<file path="src/rtl/radio_pkg.sv">
// Shared radio datapath constants and the 36-bit FIFO word layout used by
// both the ADC and DAC width converters.
package radio_pkg;

    localparam int ADC_SAMPLE_W = 8;
    localparam int LANES        = 4;
    localparam int FIFO_WORD_W  = 36;

    localparam logic [ADC_SAMPLE_W-1:0] ADC_OFFSET = 8'h80;
    localparam logic [ADC_SAMPLE_W-1:0] PAD_SAMPLE = 8'h00;

    typedef struct packed {
        logic [LANES-1:0]              cw;
        logic [LANES*ADC_SAMPLE_W-1:0] data;
    } lane_word_t;

    // Each control bit sits directly above its sample byte.
    function automatic logic [FIFO_WORD_W-1:0] pack36(input logic [31:0] data32,
                                                     input logic [3:0]  cw4);
        pack36 = {cw4[3], data32[31:24], cw4[2], data32[23:16],
                  cw4[1], data32[15:8],  cw4[0], data32[7:0]};
    endfunction

endpackage

</file>
<file path="src/rtl/adc_lane_assembler.sv">
// Assembles converted ADC samples into a four-lane word, handling flush and
// flag-alignment padding, and holds one finished word when the next stage is busy.
module adc_lane_assembler
    import radio_pkg::*;
#(
    parameter bit CONVERT_OFFSET = 1'b1,
    parameter bit ALIGN_ON_FLAG  = 1'b1
) (
    input  logic        clk,
    input  logic        reset,
    input  logic        in_valid,
    input  logic [7:0]  in_data,
    input  logic        in_flag,
    input  logic        flush,
    input  logic        p_free,
    output logic        word_valid,
    output logic [31:0] word_data,
    output logic [3:0]  word_cw,
    output logic        drop
);

    localparam logic [31:0] EMPTY_DATA = {LANES{PAD_SAMPLE}};

    logic [31:0] a_data;
    logic [3:0]  a_cw;
    logic [1:0]  lane;
    logic        a_full;

    logic [31:0] nxt_data;
    logic [3:0]  nxt_cw;
    logic [1:0]  nxt_lane;
    logic        nxt_full;

    logic [7:0]  sample;
    logic [31:0] placed_data;
    logic [3:0]  placed_cw;
    logic [31:0] cur_data;
    logic [3:0]  cur_cw;
    logic        flag_break;
    logic        complete;

    assign sample     = CONVERT_OFFSET ? (in_data ^ ADC_OFFSET) : in_data;
    assign flag_break = ALIGN_ON_FLAG && in_valid && in_flag && (lane != 2'd0);

    always_comb begin
        placed_data = a_data;
        placed_cw   = a_cw;
        placed_data[{lane, 3'b000} +: 8] = sample;
        placed_cw[lane] = in_flag;
    end

    // A is kept at pad value in every unused lane, so a partial word is
    // already padded the moment it has to be closed.
    always_comb begin
        word_valid = 1'b0;
        word_data  = a_data;
        word_cw    = a_cw;
        drop       = 1'b0;
        nxt_data   = a_data;
        nxt_cw     = a_cw;
        nxt_lane   = lane;
        nxt_full   = a_full;
        cur_data   = in_valid ? placed_data : a_data;
        cur_cw     = in_valid ? placed_cw : a_cw;
        complete   = flush || (lane == 2'd3);

        if (a_full) begin
            drop = in_valid;
            if (p_free) begin
                word_valid = 1'b1;
                nxt_data   = EMPTY_DATA;
                nxt_cw     = '0;
                nxt_lane   = 2'd0;
                nxt_full   = 1'b0;
            end
        end else if (flag_break) begin
            if (p_free) begin
                word_valid    = 1'b1;
                nxt_data      = EMPTY_DATA;
                nxt_data[7:0] = sample;
                nxt_cw        = {3'b000, in_flag};
                nxt_lane      = 2'd1;
            end else begin
                drop     = 1'b1;
                nxt_full = 1'b1;
                nxt_lane = 2'd0;
            end
        end else if (in_valid || (flush && lane != 2'd0)) begin
            if (complete) begin
                word_data = cur_data;
                word_cw   = cur_cw;
                nxt_lane  = 2'd0;
                if (p_free) begin
                    word_valid = 1'b1;
                    nxt_data   = EMPTY_DATA;
                    nxt_cw     = '0;
                end else begin
                    nxt_data = cur_data;
                    nxt_cw   = cur_cw;
                    nxt_full = 1'b1;
                end
            end else begin
                nxt_data = cur_data;
                nxt_cw   = cur_cw;
                nxt_lane = lane + 2'd1;
            end
        end
    end

    always_ff @(posedge clk) begin
        if (reset) begin
            a_data <= EMPTY_DATA;
            a_cw   <= '0;
            lane   <= 2'd0;
            a_full <= 1'b0;
        end else begin
            a_data <= nxt_data;
            a_cw   <= nxt_cw;
            lane   <= nxt_lane;
            a_full <= nxt_full;
        end
    end

endmodule

</file>
<file path="src/rtl/adc_widthconv.sv">
// ADC receive width converter: packs four converted samples per 36-bit FIFO
// word, with one pending output word and overrun drop counting.
module adc_widthconv
    import radio_pkg::*;
#(
    parameter bit CONVERT_OFFSET = 1'b1,
    parameter bit ALIGN_ON_FLAG  = 1'b1,
    parameter int CNT_W          = 16
) (
    input  logic             clk,
    input  logic             reset,
    input  logic             in_valid,
    input  logic [7:0]       in_data,
    input  logic             in_flag,
    input  logic             flush,
    input  logic             out_full,
    output logic             out_wr_en,
    output logic [31:0]      out_data,
    output logic [3:0]       out_cw,
    output logic [CNT_W-1:0] drop_cnt,
    output logic [CNT_W-1:0] word_cnt
);

    localparam logic [CNT_W-1:0] CNT_ONE = {{(CNT_W-1){1'b0}}, 1'b1};

    logic        p_valid;
    logic [31:0] p_data;
    logic [3:0]  p_cw;
    logic        wr;
    logic        p_free;

    logic        word_valid;
    logic [31:0] word_data;
    logic [3:0]  word_cw;
    logic        drop;

    assign wr     = p_valid && !out_full;
    assign p_free = !p_valid || wr;

    adc_lane_assembler #(
        .CONVERT_OFFSET (CONVERT_OFFSET),
        .ALIGN_ON_FLAG  (ALIGN_ON_FLAG)
    ) u_asm (
        .clk        (clk),
        .reset      (reset),
        .in_valid   (in_valid),
        .in_data    (in_data),
        .in_flag    (in_flag),
        .flush      (flush),
        .p_free     (p_free),
        .word_valid (word_valid),
        .word_data  (word_data),
        .word_cw    (word_cw),
        .drop       (drop)
    );

    always_ff @(posedge clk) begin
        if (reset) begin
            p_valid  <= 1'b0;
            p_data   <= '0;
            p_cw     <= '0;
            drop_cnt <= '0;
            word_cnt <= '0;
        end else begin
            // A word handed over replaces P even when P is written this cycle.
            if (word_valid) begin
                p_valid <= 1'b1;
                p_data  <= word_data;
                p_cw    <= word_cw;
            end else if (wr) begin
                p_valid <= 1'b0;
            end
            if (drop && drop_cnt != {CNT_W{1'b1}})
                drop_cnt <= drop_cnt + CNT_ONE;
            if (wr)
                word_cnt <= word_cnt + CNT_ONE;
        end
    end

    assign out_wr_en = wr;
    assign out_data  = p_data;
    assign out_cw    = p_cw;

endmodule

</file>
<file path="config.mk">
export PLATFORM = asap7
export DESIGN_NAME = adc_widthconv
export DESIGN_NICKNAME = d
export VERILOG_FILES = /design/src/rtl/radio_pkg.sv /design/src/rtl/adc_lane_assembler.sv /design/src/rtl/adc_widthconv.sv
export SDC_FILE = /design/constraint.sdc
export NUM_CORES = 1
export LEC_CHECK = 0
export ABC_CLOCK_PERIOD_IN_PS = 500
export CAP_MARGIN = 40
export CELL_PAD_IN_SITES_DETAIL_PLACEMENT = 0
export CELL_PAD_IN_SITES_GLOBAL_PLACEMENT = 1
export CORE_MARGIN = 1.5
export CORE_UTILIZATION = 50
export CORNER = BC
export CTS_CLUSTER_DIAMETER = 50
export DETAILED_ROUTE_END_ITERATION = 7
export DONT_BUFFER_PORTS = 1
export PLACE_DENSITY_LB_ADDON = 0.1
export SYNTH_ARGS = -nofsm -noshare
export SYNTH_HDL_FRONTEND = slang
export SYNTH_SLANG_ARGS = --single-unit
export TNS_END_PERCENT = 50
</file>
<file path="constraint.sdc">
# times in ps, capacitances in fF
create_clock -name clk -period 500 [get_ports clk]
set_input_delay 25 -clock clk [delete_from_list [all_inputs] [get_ports clk]]
set_output_delay 25 -clock clk [all_outputs]
set_load 0.5 [all_outputs]
</file>
Word-level counts from Yosys, hierarchy flattened. Index checks and enable logic that the tools add are counted.

Register bits: 108. Latch bits: 0. Memory bits (writable): 0. Bits in read-only memories: 0. Input bits: 14. Output and inout port bits: 69. Memories kept: 0.

$add $sub $neg: 4. Multipliers: 0. Div/mod/pow operators: 0. Order comparisons: 2. Equal/unequal tests: 4. Shifts and indexed selects: 2. Mux-type cells: 48. Bitwise logic cells: 1. Reduce and logical (&&, ||, !) cells: 16.

Operator list (count): $mux 32 (12); $mux 4 (12); $add 16x1->16 const B (2); $bwmux 32 (1); $shift 8x7->32 const A (1); $shiftx 8x7->32 (1); $mux 1 (16); $ne 16x16->1 const B (1); $mux 2 (5); $neg 5->7 (1); $logic_and 1x1->1 (6); $bwmux 4 (1); $ne 2x2->1 const B (2); $reduce_bool 2->1 (2); $logic_or 1x1->1 (3); $lt 2x3->1 const B (1); $reduce_and 3->1 (1); $reduce_bool 3->1 (1); $add 2x1->2 const B (1); $demux 1 s2 (1); $eq 2x2->1 const B (1); $ge 2x1->1 const B (1); $logic_not 1->1 (2); $reduce_and 2->1 (1); $not 1->1 (1).

Longest topological paths before layout. Gate-level depths: netlist of run 1.

Word-level depth: 11. Depth in mapped cells: 9.

Cells and area by module. A second synthesis of run 1 with hierarchy kept.

Cell total of the unflattened synthesis: 754. Area total of the unflattened synthesis: 91.869 um^2.

Modules (own cells, without submodules): adc_lane_assembler (instances 1, cells each 397, area an instance 46.379 um^2, seq. area each 11.372 um^2); adc_widthconv (instances 1, cells each 357, area an instance 45.490 um^2, seq. area each 20.120 um^2).

Worst setup path before layout of run 1. Ideal clock, no wire load.

Path type: register to register. Start point: register u_asm.lane[0]. End point: register u_asm.a_data[24]. Setup time: 13.9 ps. Arrival time: 206.6 ps. Data required time: 486.1 ps. Path slack: 279.5 ps. Cell stages (with the launch flop): 9. Period minus slack after synthesis: 220.5 ps. Cell sequence: DFFHQNx1 -> BUFx2 -> INVx1 -> AND3x1 -> BUFx2 -> BUFx2 -> OR3x1 -> AO21x1 -> AOI21x1.

Longest elaborated chain between the ends: 9.

Ends and longest elaborated chain: from (decl) (RTL line adc_lane_assembler.sv:26) `logic [1:0] lane;`; from (signal assigned) (RTL line adc_lane_assembler.sv:119) `lane <= nxt_lane;`; $neg 5->7 (RTL line adc_lane_assembler.sv:48) `placed_data[{lane, 3'b000} +: 8] = sample;`; $shiftx 8x7->32 / $shift 8x7->32 (equally long branches) (RTL line adc_lane_assembler.sv:48); $bwmux 32 (RTL line adc_lane_assembler.sv:48); $mux 32 (RTL line adc_lane_assembler.sv:63) `cur_data = in_valid ? placed_data : a_data;`; $mux 32 (RTL line adc_lane_assembler.sv:93) `if (p_free) begin`; $mux 32 (RTL line adc_lane_assembler.sv:89) `if (complete) begin`; $mux 32 (RTL line adc_lane_assembler.sv:88) `end else if (in_valid || (flush && lane != 2'd0)) begin`; $mux 32 (RTL line adc_lane_assembler.sv:76) `end else if (flag_break) begin`; $mux 32 (RTL line adc_lane_assembler.sv:67) `if (a_full) begin`; to (signal assigned) (RTL line adc_lane_assembler.sv:117) `a_data <= nxt_data;`; to (decl) (RTL line adc_lane_assembler.sv:24) `logic [31:0] a_data;`.

Several ways; a longest one is shown, not always the timed one. The select of a mux whose other input is x is not followed. A chain may end at the register's enable or synchronous reset.

Worst setup path after layout of run 1.
Start point: register u_asm.lane[0]. End point: register p_data[6] (netlist: out_data[6]).

Longest elaborated chain between the ends: 8.

Ends and longest elaborated chain: $neg 5->7 (RTL line adc_lane_assembler.sv:48); $shiftx 8x7->32 / $shift 8x7->32 (equally long branches) (RTL line adc_lane_assembler.sv:48); $bwmux 32 (RTL line adc_lane_assembler.sv:48); $mux 32 (RTL line adc_lane_assembler.sv:63); $mux 32 (RTL line adc_lane_assembler.sv:89); $mux 32 (RTL line adc_lane_assembler.sv:88); $mux 32 (RTL line adc_lane_assembler.sv:76); $mux 32 (RTL line adc_lane_assembler.sv:67); to (signal assigned) (RTL line adc_widthconv.sv:68) `p_data <= word_data;`; to (decl) (RTL line adc_widthconv.sv:27) `logic [31:0] p_data;`.

Several ways; a longest one is shown, not always the timed one.

==> results of run 1 <==
==> cells by family (layout without fill, tap and decap cells) <==
logic type	Yosys count	count (layout)	synth area share, %
AO/OA/AOI/OAI	187	187	27.5
buffers and inverters	144	140	10.1
XOR/XNOR	6	6	1.25
AND/OR/NAND/NOR	188	188	21.3
flip-flops	108	108	39.8
==> cell usage in the layout (no fill, tap or decap) <==
| master | synthesis | final |
|---|---|---|
| XNOR2x2 | 4 | 4 |
| AND2x2 | 10 | 10 |
| AOI221x1 | 2 | 2 |
| INVx1 | 93 | 93 |
| BUFx4f | 0 | 1 |
| XNOR2x1 | 2 | 2 |
| AND3x1 | 41 | 41 |
| INVx3 | 0 | 2 |
| OA211x2 | 42 | 42 |
| NOR2x1 | 12 | 12 |
| OA21x2 | 8 | 8 |
| AOI211x1 | 10 | 10 |
| AO32x1 | 11 | 11 |
| OR3x1 | 44 | 44 |
| BUFx10 | 0 | 2 |
| AND4x1 | 6 | 6 |
| DFFHQNx1 | 108 | 108 |
| INVx6 | 0 | 2 |
| OR4x1 | 14 | 14 |
| AO31x2 | 1 | 1 |
| AO211x2 | 1 | 1 |
| AOI22x1 | 2 | 2 |
| OR5x1 | 4 | 4 |
| AO21x1 | 36 | 36 |
| BUFx3 | 2 | 1 |
| BUFx4 | 0 | 9 |
| BUFx12 | 0 | 1 |
| BUFx2 | 47 | 27 |
| OR2x2 | 7 | 7 |
| AO22x1 | 4 | 4 |
| BUFx16f | 0 | 2 |
| AOI21x1 | 51 | 51 |
| OAI21x1 | 19 | 19 |
| NAND2x1 | 49 | 49 |
| AND3x2 | 1 | 1 |
==> area by class of cell <==
class	count	area (µm²)	area share [%]
Sequential cell	108	31.5	38.1
Clock inverter	4	0.379	0.459
Inverter	93	4.07	4.92
Tap cell	92	2.68	3.25
Clock buffer	12	1.34	1.62
Multi-Input combinational cell	381	39.6	48.0
Timing Repair Buffer	31	3.03	3.67
==> path summary, 6_finish.rpt <==
check           startpoint             to  slack, ps
max          u_asm.lane[0]    out_data[6]        214
min                in_flag      out_cw[0]          4
max reg2reg  u_asm.lane[0]    out_data[6]        214
min reg2reg  u_asm.a_cw[3]  u_asm.a_cw[3]         37
==> worst max-delay path, cell delays in order (launching register included) <==
cell	delay (ps)
DFFHQNx1	67
AND2x2	30
OAI21x1	18
AO22x1	79
OA211x2	62
AOI211x1	12
==> registers in the layout (all words and copies together) (netlist names) <==
register,count
u_asm.a_cw,4
out_data,32
u_asm.a_full,1
out_cw,4
word_cnt,16
p_valid,1
u_asm.a_data,32
u_asm.lane,2
drop_cnt,16
==> layer usage <==
metal  wire length, µm  share of wire, %  up-vias  GRT usage (%)
M7                   0                 0        -              0
M6                   0                 0        0              0
M5                  31               1.9        0           2.00
M4                 161               9.8       51           2.77
M3                 760                46      284           15.6
M2                 695                42     3028           19.6
M1                   -                 -     2149              -
==> through the flow <==
step                      std cells  instance area [µm²]
after floorplan                 633                 79.1
after global placement          675                 77.9
after detailed placement        677                 78.4
after CTS                       719                 82.0
after global routing            721                 82.6
final                           721                 82.6
==> power breakdown <==
group | total [mW] | switching [mW] | internal (mW)
Combinational | 0.0914 | 0.0527 | 0.0387
Clock | 0.186 | 0.116 | 0.0703
Sequential | 0.351 | 0.00740 | 0.343
Total | 0.628 | 0.176 | 0.452
==> what timing repair did <==
action | in CTS | in global routing
setup endpoints to repair | 0 | 0
hold buffers | 26 | 0
hold endpoints to repair | 52 | 0
gates resized for setup | 0 | 0
==> results by group, run 1 <==
Status
  – Outcome: completed

Logic synthesis
  – YS warnings: 1
  – Sequential area share after synthesis: 39.8%
  – Synth cell count leaders: DFFHQNx1, INVx1, AOI21x1
  – Netlist cell types: 29
  – Yosys top cell area share: 39.8%
  – Largest area contributor in the netlist: DFFHQNx1
  – Mean Syn Cell Area: 0.125 µm²
  – Register bit count reported by yosys: 108
  – Synth area leaders: DFFHQNx1, AOI21x1, OA211x2, NAND2x1, INVx1
  – Async SR Flop Fraction: 0%
  – Top FF cell, synth: DFFHQNx1
  – Post-Synthesis Cells: 633
  – Most frequent cell after synthesis: DFFHQNx1
  – Post-synthesis cell area: 79.1 µm²
  – Syn nets: 647

Detailed routing
  – DR WL/cell: 2.29 µm
  – Routed Antenna Nets: 0
  – DRT iter0 DRCs: 157
  – Vias: 5,512
  – Post-route DRC: 0
  – Drt total wl: 1650 µm
  – Vias/cell: 7.64
  – Pre-Repair DR Iteration Count: 4

Setup path
  – Critical path class: reg2reg
  – Arrival time at the worst endpoint: 325 ps
  – Worst Setup Start Kind: register
  – Crit path capture type: register
  – Required time worst endpoint: 539 ps
  – Register-to-Register Path Depth: 5
  – Crit-path max FO: 32

Floorplan
  – I/O pin count: 83
  – Cell Rows: 46
  – Core region area: 156 µm²
  – Die width: 15.6 µm
  – Die Height: 15.6 µm
  – Starting Density: 50.8%
  – DIE AREA: 243 µm²

Clock network
  – H-tree depth: 3
  – Clock Sinks: 108
  – Setup Buffers After CTS: 0
  – Root Driver: BUFx4
  – Total CTS buffers: 9
  – Clk pin slew, worst setup/hold paths: 26 ps
  – Maximum clock path buffer count: 2
  – Worst-skew pair later-pin latency: 51 ps
  – CTS tree: built

Placed design
  – Final GP Congestion: 0.544
  – Dpl hpwl: 1070 µm
  – Number of port buffers: 0
  – Pre-CTS setup slack: 189 ps

Finish
  – Fraction of layout cells with a size suffix above 1: 19.2%
  – Final net count: 638
  – Finished Core Util: 53.1%
  – Layout area overhead: 4.48%
  – Diode count: 0
  – Fillers: 845

GRT
  – Vias in the first global route: 5,071
  – GRT Resource Usage Total: 8.22%
  – Pin count of the biggest net entering global routing: 61
  – First-pass GRT wire length: 2590 µm
  – Overflow left after global routing: 0

Timing
  – Slew @ Worst Pin: 155 ps
  – Pins over their slew limit: 0
  – Endpoints failing hold: 0
  – Worst clock skew: 4.17 ps
  – Worst hold slack: 3.91 ps
  – RSZ-0062 raised after global routing: no
  – Final setup viols: 0
  – Max Clk Rate: 3500 MHz
  – Setup TNS: 0 ps
  – Final worst-path cycle share: 57.2%
  – Tmin final: 286 ps
  – Slew HR: 51.4%
  – Final setup margin: 214 ps

Power and ir drop
  – Power, Total: 628 µW
  – PwrDens: 7600 nW/µm²
  – Pleak: 49.1 nW
  – Peak supply drop: 0.00210 V

Worst hold path
  – Hold Path Stages: 4
  – Worst min path class: in2reg

Run
  – Max Cap Viol: 0
Power figures use the tool's default switching activity.
==> run 2, diff against run 1 <==
Settings changed: ABC_AREA from default to 1, ABC_CLOCK_PERIOD_IN_PS 500 to 270.
Clock period 500 ps to 270 ps, I/O delays scaled along.
==> run 2 against run 1 <==
Compared with the run above:
- critical path depth is 3 higher
- sequential cell count stayed put
- clock skew is 0.28 ps higher
- via count is 17% higher
- sequential power is 86% higher
- clock-buffer cell count is 2 higher
- sequential share of layout area is 8.2 points lower
- non-clock buffer count is 8 higher
- cell count is 34% higher
- highest routed layer unchanged
- combinational power grew to 3.6 times the previous value
- register-to-register slack worse by 190 ps
- area after synthesis is 26% higher
==> results by group, run 2 <==
GRT
  – Overflow left after global routing: 0
  – GRT Resource Usage Total: 8.11%
  – First-pass GRT wire length: 3160 µm
  – Pin count of the biggest net entering global routing: 53
  – Vias in the first global route: 6,337

Finish
  – Most common cell after layout, fill and taps aside: NAND2x1
  – Final net count: 870
  – Cell Count, Final, Fillers Out: 963
  – Layout area overhead: 5.33%
  – Area occupied by multi-input gates: 58.6 µm²
  – Diode count: 0
  – Register area: 31.5 µm²
  – Most frequent cells in the layout: NAND2x1, NOR2x1, INVx1
  – Fraction of layout cells with a size suffix above 1: 14.3%
  – Fillers: 1,109

Floorplan
  – DIE AREA: 294 µm²
  – Die width: 17.1 µm
  – Die Height: 17.1 µm
  – Core region area: 194 µm²
  – Cell Rows: 51
  – Starting Density: 51.5%
  – I/O pin count: 83

Placed design
  – Number of port buffers: 0
  – Final GP Congestion: 0.550
  – Dpl hpwl: 1400 µm
  – DP Cell Count: 921

Setup path
  – Required time worst endpoint: 309 ps
  – Arrival time at the worst endpoint: 282 ps
  – Crit-path max FO: 27
  – Reg-to-reg startpoint: p_valid
  – Critical path class: reg2reg
  – Register-to-Register Path Depth: 8
  – Worst Setup Start Kind: register
  – Reg2Reg Capture Point: u_asm.a_data[26]
  – R2R Setup Slk: 28 ps
  – Crit path capture type: register

Detailed routing
  – Pre-Repair DR Iteration Count: 2
  – DRT M2 WL: 728 µm
  – DR WL M4: 156 µm
  – DRT iter0 DRCs: 42
  – Vias: 6,463
  – Drt total wl: 1940 µm
  – Post-route DRC: 0
  – M3 routed WL: 983 µm
  – DR WL/cell: 2.01 µm
  – Highest metal layer with signal wires: M5
  – Routed Antenna Nets: 0
  – Vias/cell: 6.71

Logic synthesis
  – Async SR Flop Fraction: 0%
  – Yosys top cell area share: 31.5%
  – Sequential area share after synthesis: 31.5%
  – Mean Syn Cell Area: 0.118 µm²
  – Register bit count reported by yosys: 108
  – Top FF cell, synth: DFFHQNx1
  – Post-Synthesis Cells: 846
  – Post-synthesis cell area: 99.9 µm²
  – Netlist cell types: 32
  – YS warnings: 1
  – Synth cell count leaders: NAND2x1, NOR2x1, INVx1
  – Most frequent cell after synthesis: NAND2x1
  – Synth area leaders: DFFHQNx1, NAND2x1, NOR2x1, AOI21x1, OAI21x1
  – Largest area contributor in the netlist: DFFHQNx1
  – Syn nets: 860

Clock network
  – H-tree depth: 3
  – CTS tree: built
  – Clk pin slew, worst setup/hold paths: 27 ps
  – Worst-skew pair later-pin latency: 53 ps
  – Maximum clock path buffer count: 2
  – Root Driver: BUFx4
  – CTS resizes: 0
  – Clock Sinks: 108
  – Total CTS buffers: 9

Power and ir drop
  – Clock network power share: 29.8%
  – Register share of total power: 46.9%
  – Switching part of the total: 32.1%
  – Gate power share: 23.3%
  – Peak supply drop: 0.00416 V
  – PwrDens: 13,300 nW/µm²
  – Switching pwr: 448 µW
  – Pleak: 62.9 nW
  – Internal: 947 µW

Timing
  – Pins over their slew limit: 0
  – Setup TNS: 0 ps
  – Final setup viols: 0
  – Endpoints failing hold: 0
  – Slew @ Worst Pin: 124 ps
  – Worst clock skew: 4.45 ps
  – Final worst-path cycle share: 89.8%
  – Slew HR: 61.4%
  – Max Clk Rate: 4130 MHz
  – Tmin final: 242 ps
  – RSZ-0062 raised after global routing: no

Worst hold path
  – Worst min path class: in2reg
  – Hold Path Stages: 5
  – Hold EP: out_data[19]
  – Hold Path Origin: in_data[3]

Run
  – Max Cap Viol: 0

Status
  – Outcome: completed
## run 2: cell types whose count changed after synthesis, moves of 13 or more
cell	delta
NOR2x1	+138
NAND2x1	+103
AOI22x1	+22
INVx1	+24
BUFx2	-23
AND3x1	-31
OR4x1	-13
OAI21x1	+39
OR3x1	-44
OA211x2	-40
AO21x1	-19
AOI21x1	+37
## run 2: per-stage QoR
| stage | hold WS (ps) | worst slack (ps) | utilization [%] | total power, mW | area, µm² |
|---|---|---|---|---|---|
| floorplan | 28.3 | 64.0 | - | 0.978 | 99.9 |
| global placement | 17.7 | 36.4 | 51.8 | 0.984 | 101 |
| detailed placement | 17.4 | 33.0 | 51.8 | 0.987 | 101 |
| CTS | 0.254 | 29.6 | 54.0 | 1.40 | 105 |
| global route | 1.11 | 16.4 | 54.2 | 1.43 | 105 |
| finish | 2.02 | 27.6 | 54.2 | 1.40 | 105 |
## run 2: cell type report
| cell class | instances | share of cell area (%) |
|---|---|---|
| clock buffers | 14 | 1.91 |
| repair buffers | 39 | 3.84 |
| flip-flops and latches | 108 | 29.9 |
| inverters | 124 | 5.35 |
| well taps | 102 | 2.83 |
| multi-input cells | 574 | 55.7 |
| clock inverters | 2 | 0.402 |
## run 2: logic make-up after synthesis
kind of cell           share of synthesized area, %
AND/OR/NAND/NOR                                33.7
AO/OA/AOI/OAI                                  24.8
buffers and inverters                          9.77
flip-flops                                     31.5
XOR/XNOR                                      0.161
## run 2: how the worst max path moves through the flow
stage,from,slack (ps),cells after the start,endpoint
CTS,p_valid,30,8,u_asm.a_data[26]
global route,p_valid,16,8,u_asm.a_data[26]
finish,p_valid,28,8,u_asm.a_data[26]
floorplan,drop_cnt[9],64,8,drop_cnt[1]
global placement,p_valid,36,8,u_asm.a_data[29]
detailed placement,p_valid,33,8,u_asm.a_data[26]
## run 2: power groups by stage
stage | Clock, mW | Sequential (mW) | Combinational (mW)
after floorplan | 0 | 0.678 | 0.301
after global placement | 0 | 0.679 | 0.305
after detailed placement | 0 | 0.679 | 0.307
after CTS | 0.421 | 0.654 | 0.326
after global routing | 0.436 | 0.656 | 0.342
final | 0.416 | 0.654 | 0.325
## run 2: layer usage
metal	global-route usage (%)	vias to the layer above
M1	-	2662
M2	16.9	3515
M3	17.2	228
M4	3.18	58
M5	2.03	0
M6	0	0
M7	0	-
## run 2: worst max-delay path, stage by stage, from the launching register on
cell	delay (ps)
DFFHQNx1	44
INVx1	11
AND2x4	19
INVx1	18
NOR2x2	19
AO21x1	47
INVx5	40
NAND2x1	13
AOI21x1	11
## run 2: repair_timing
item	4_1_cts	5_1_grt
endpoints found under the setup margin	0	0
hold buffers	24	1
endpoints found under the hold margin	69	1
setup buffers	0	0
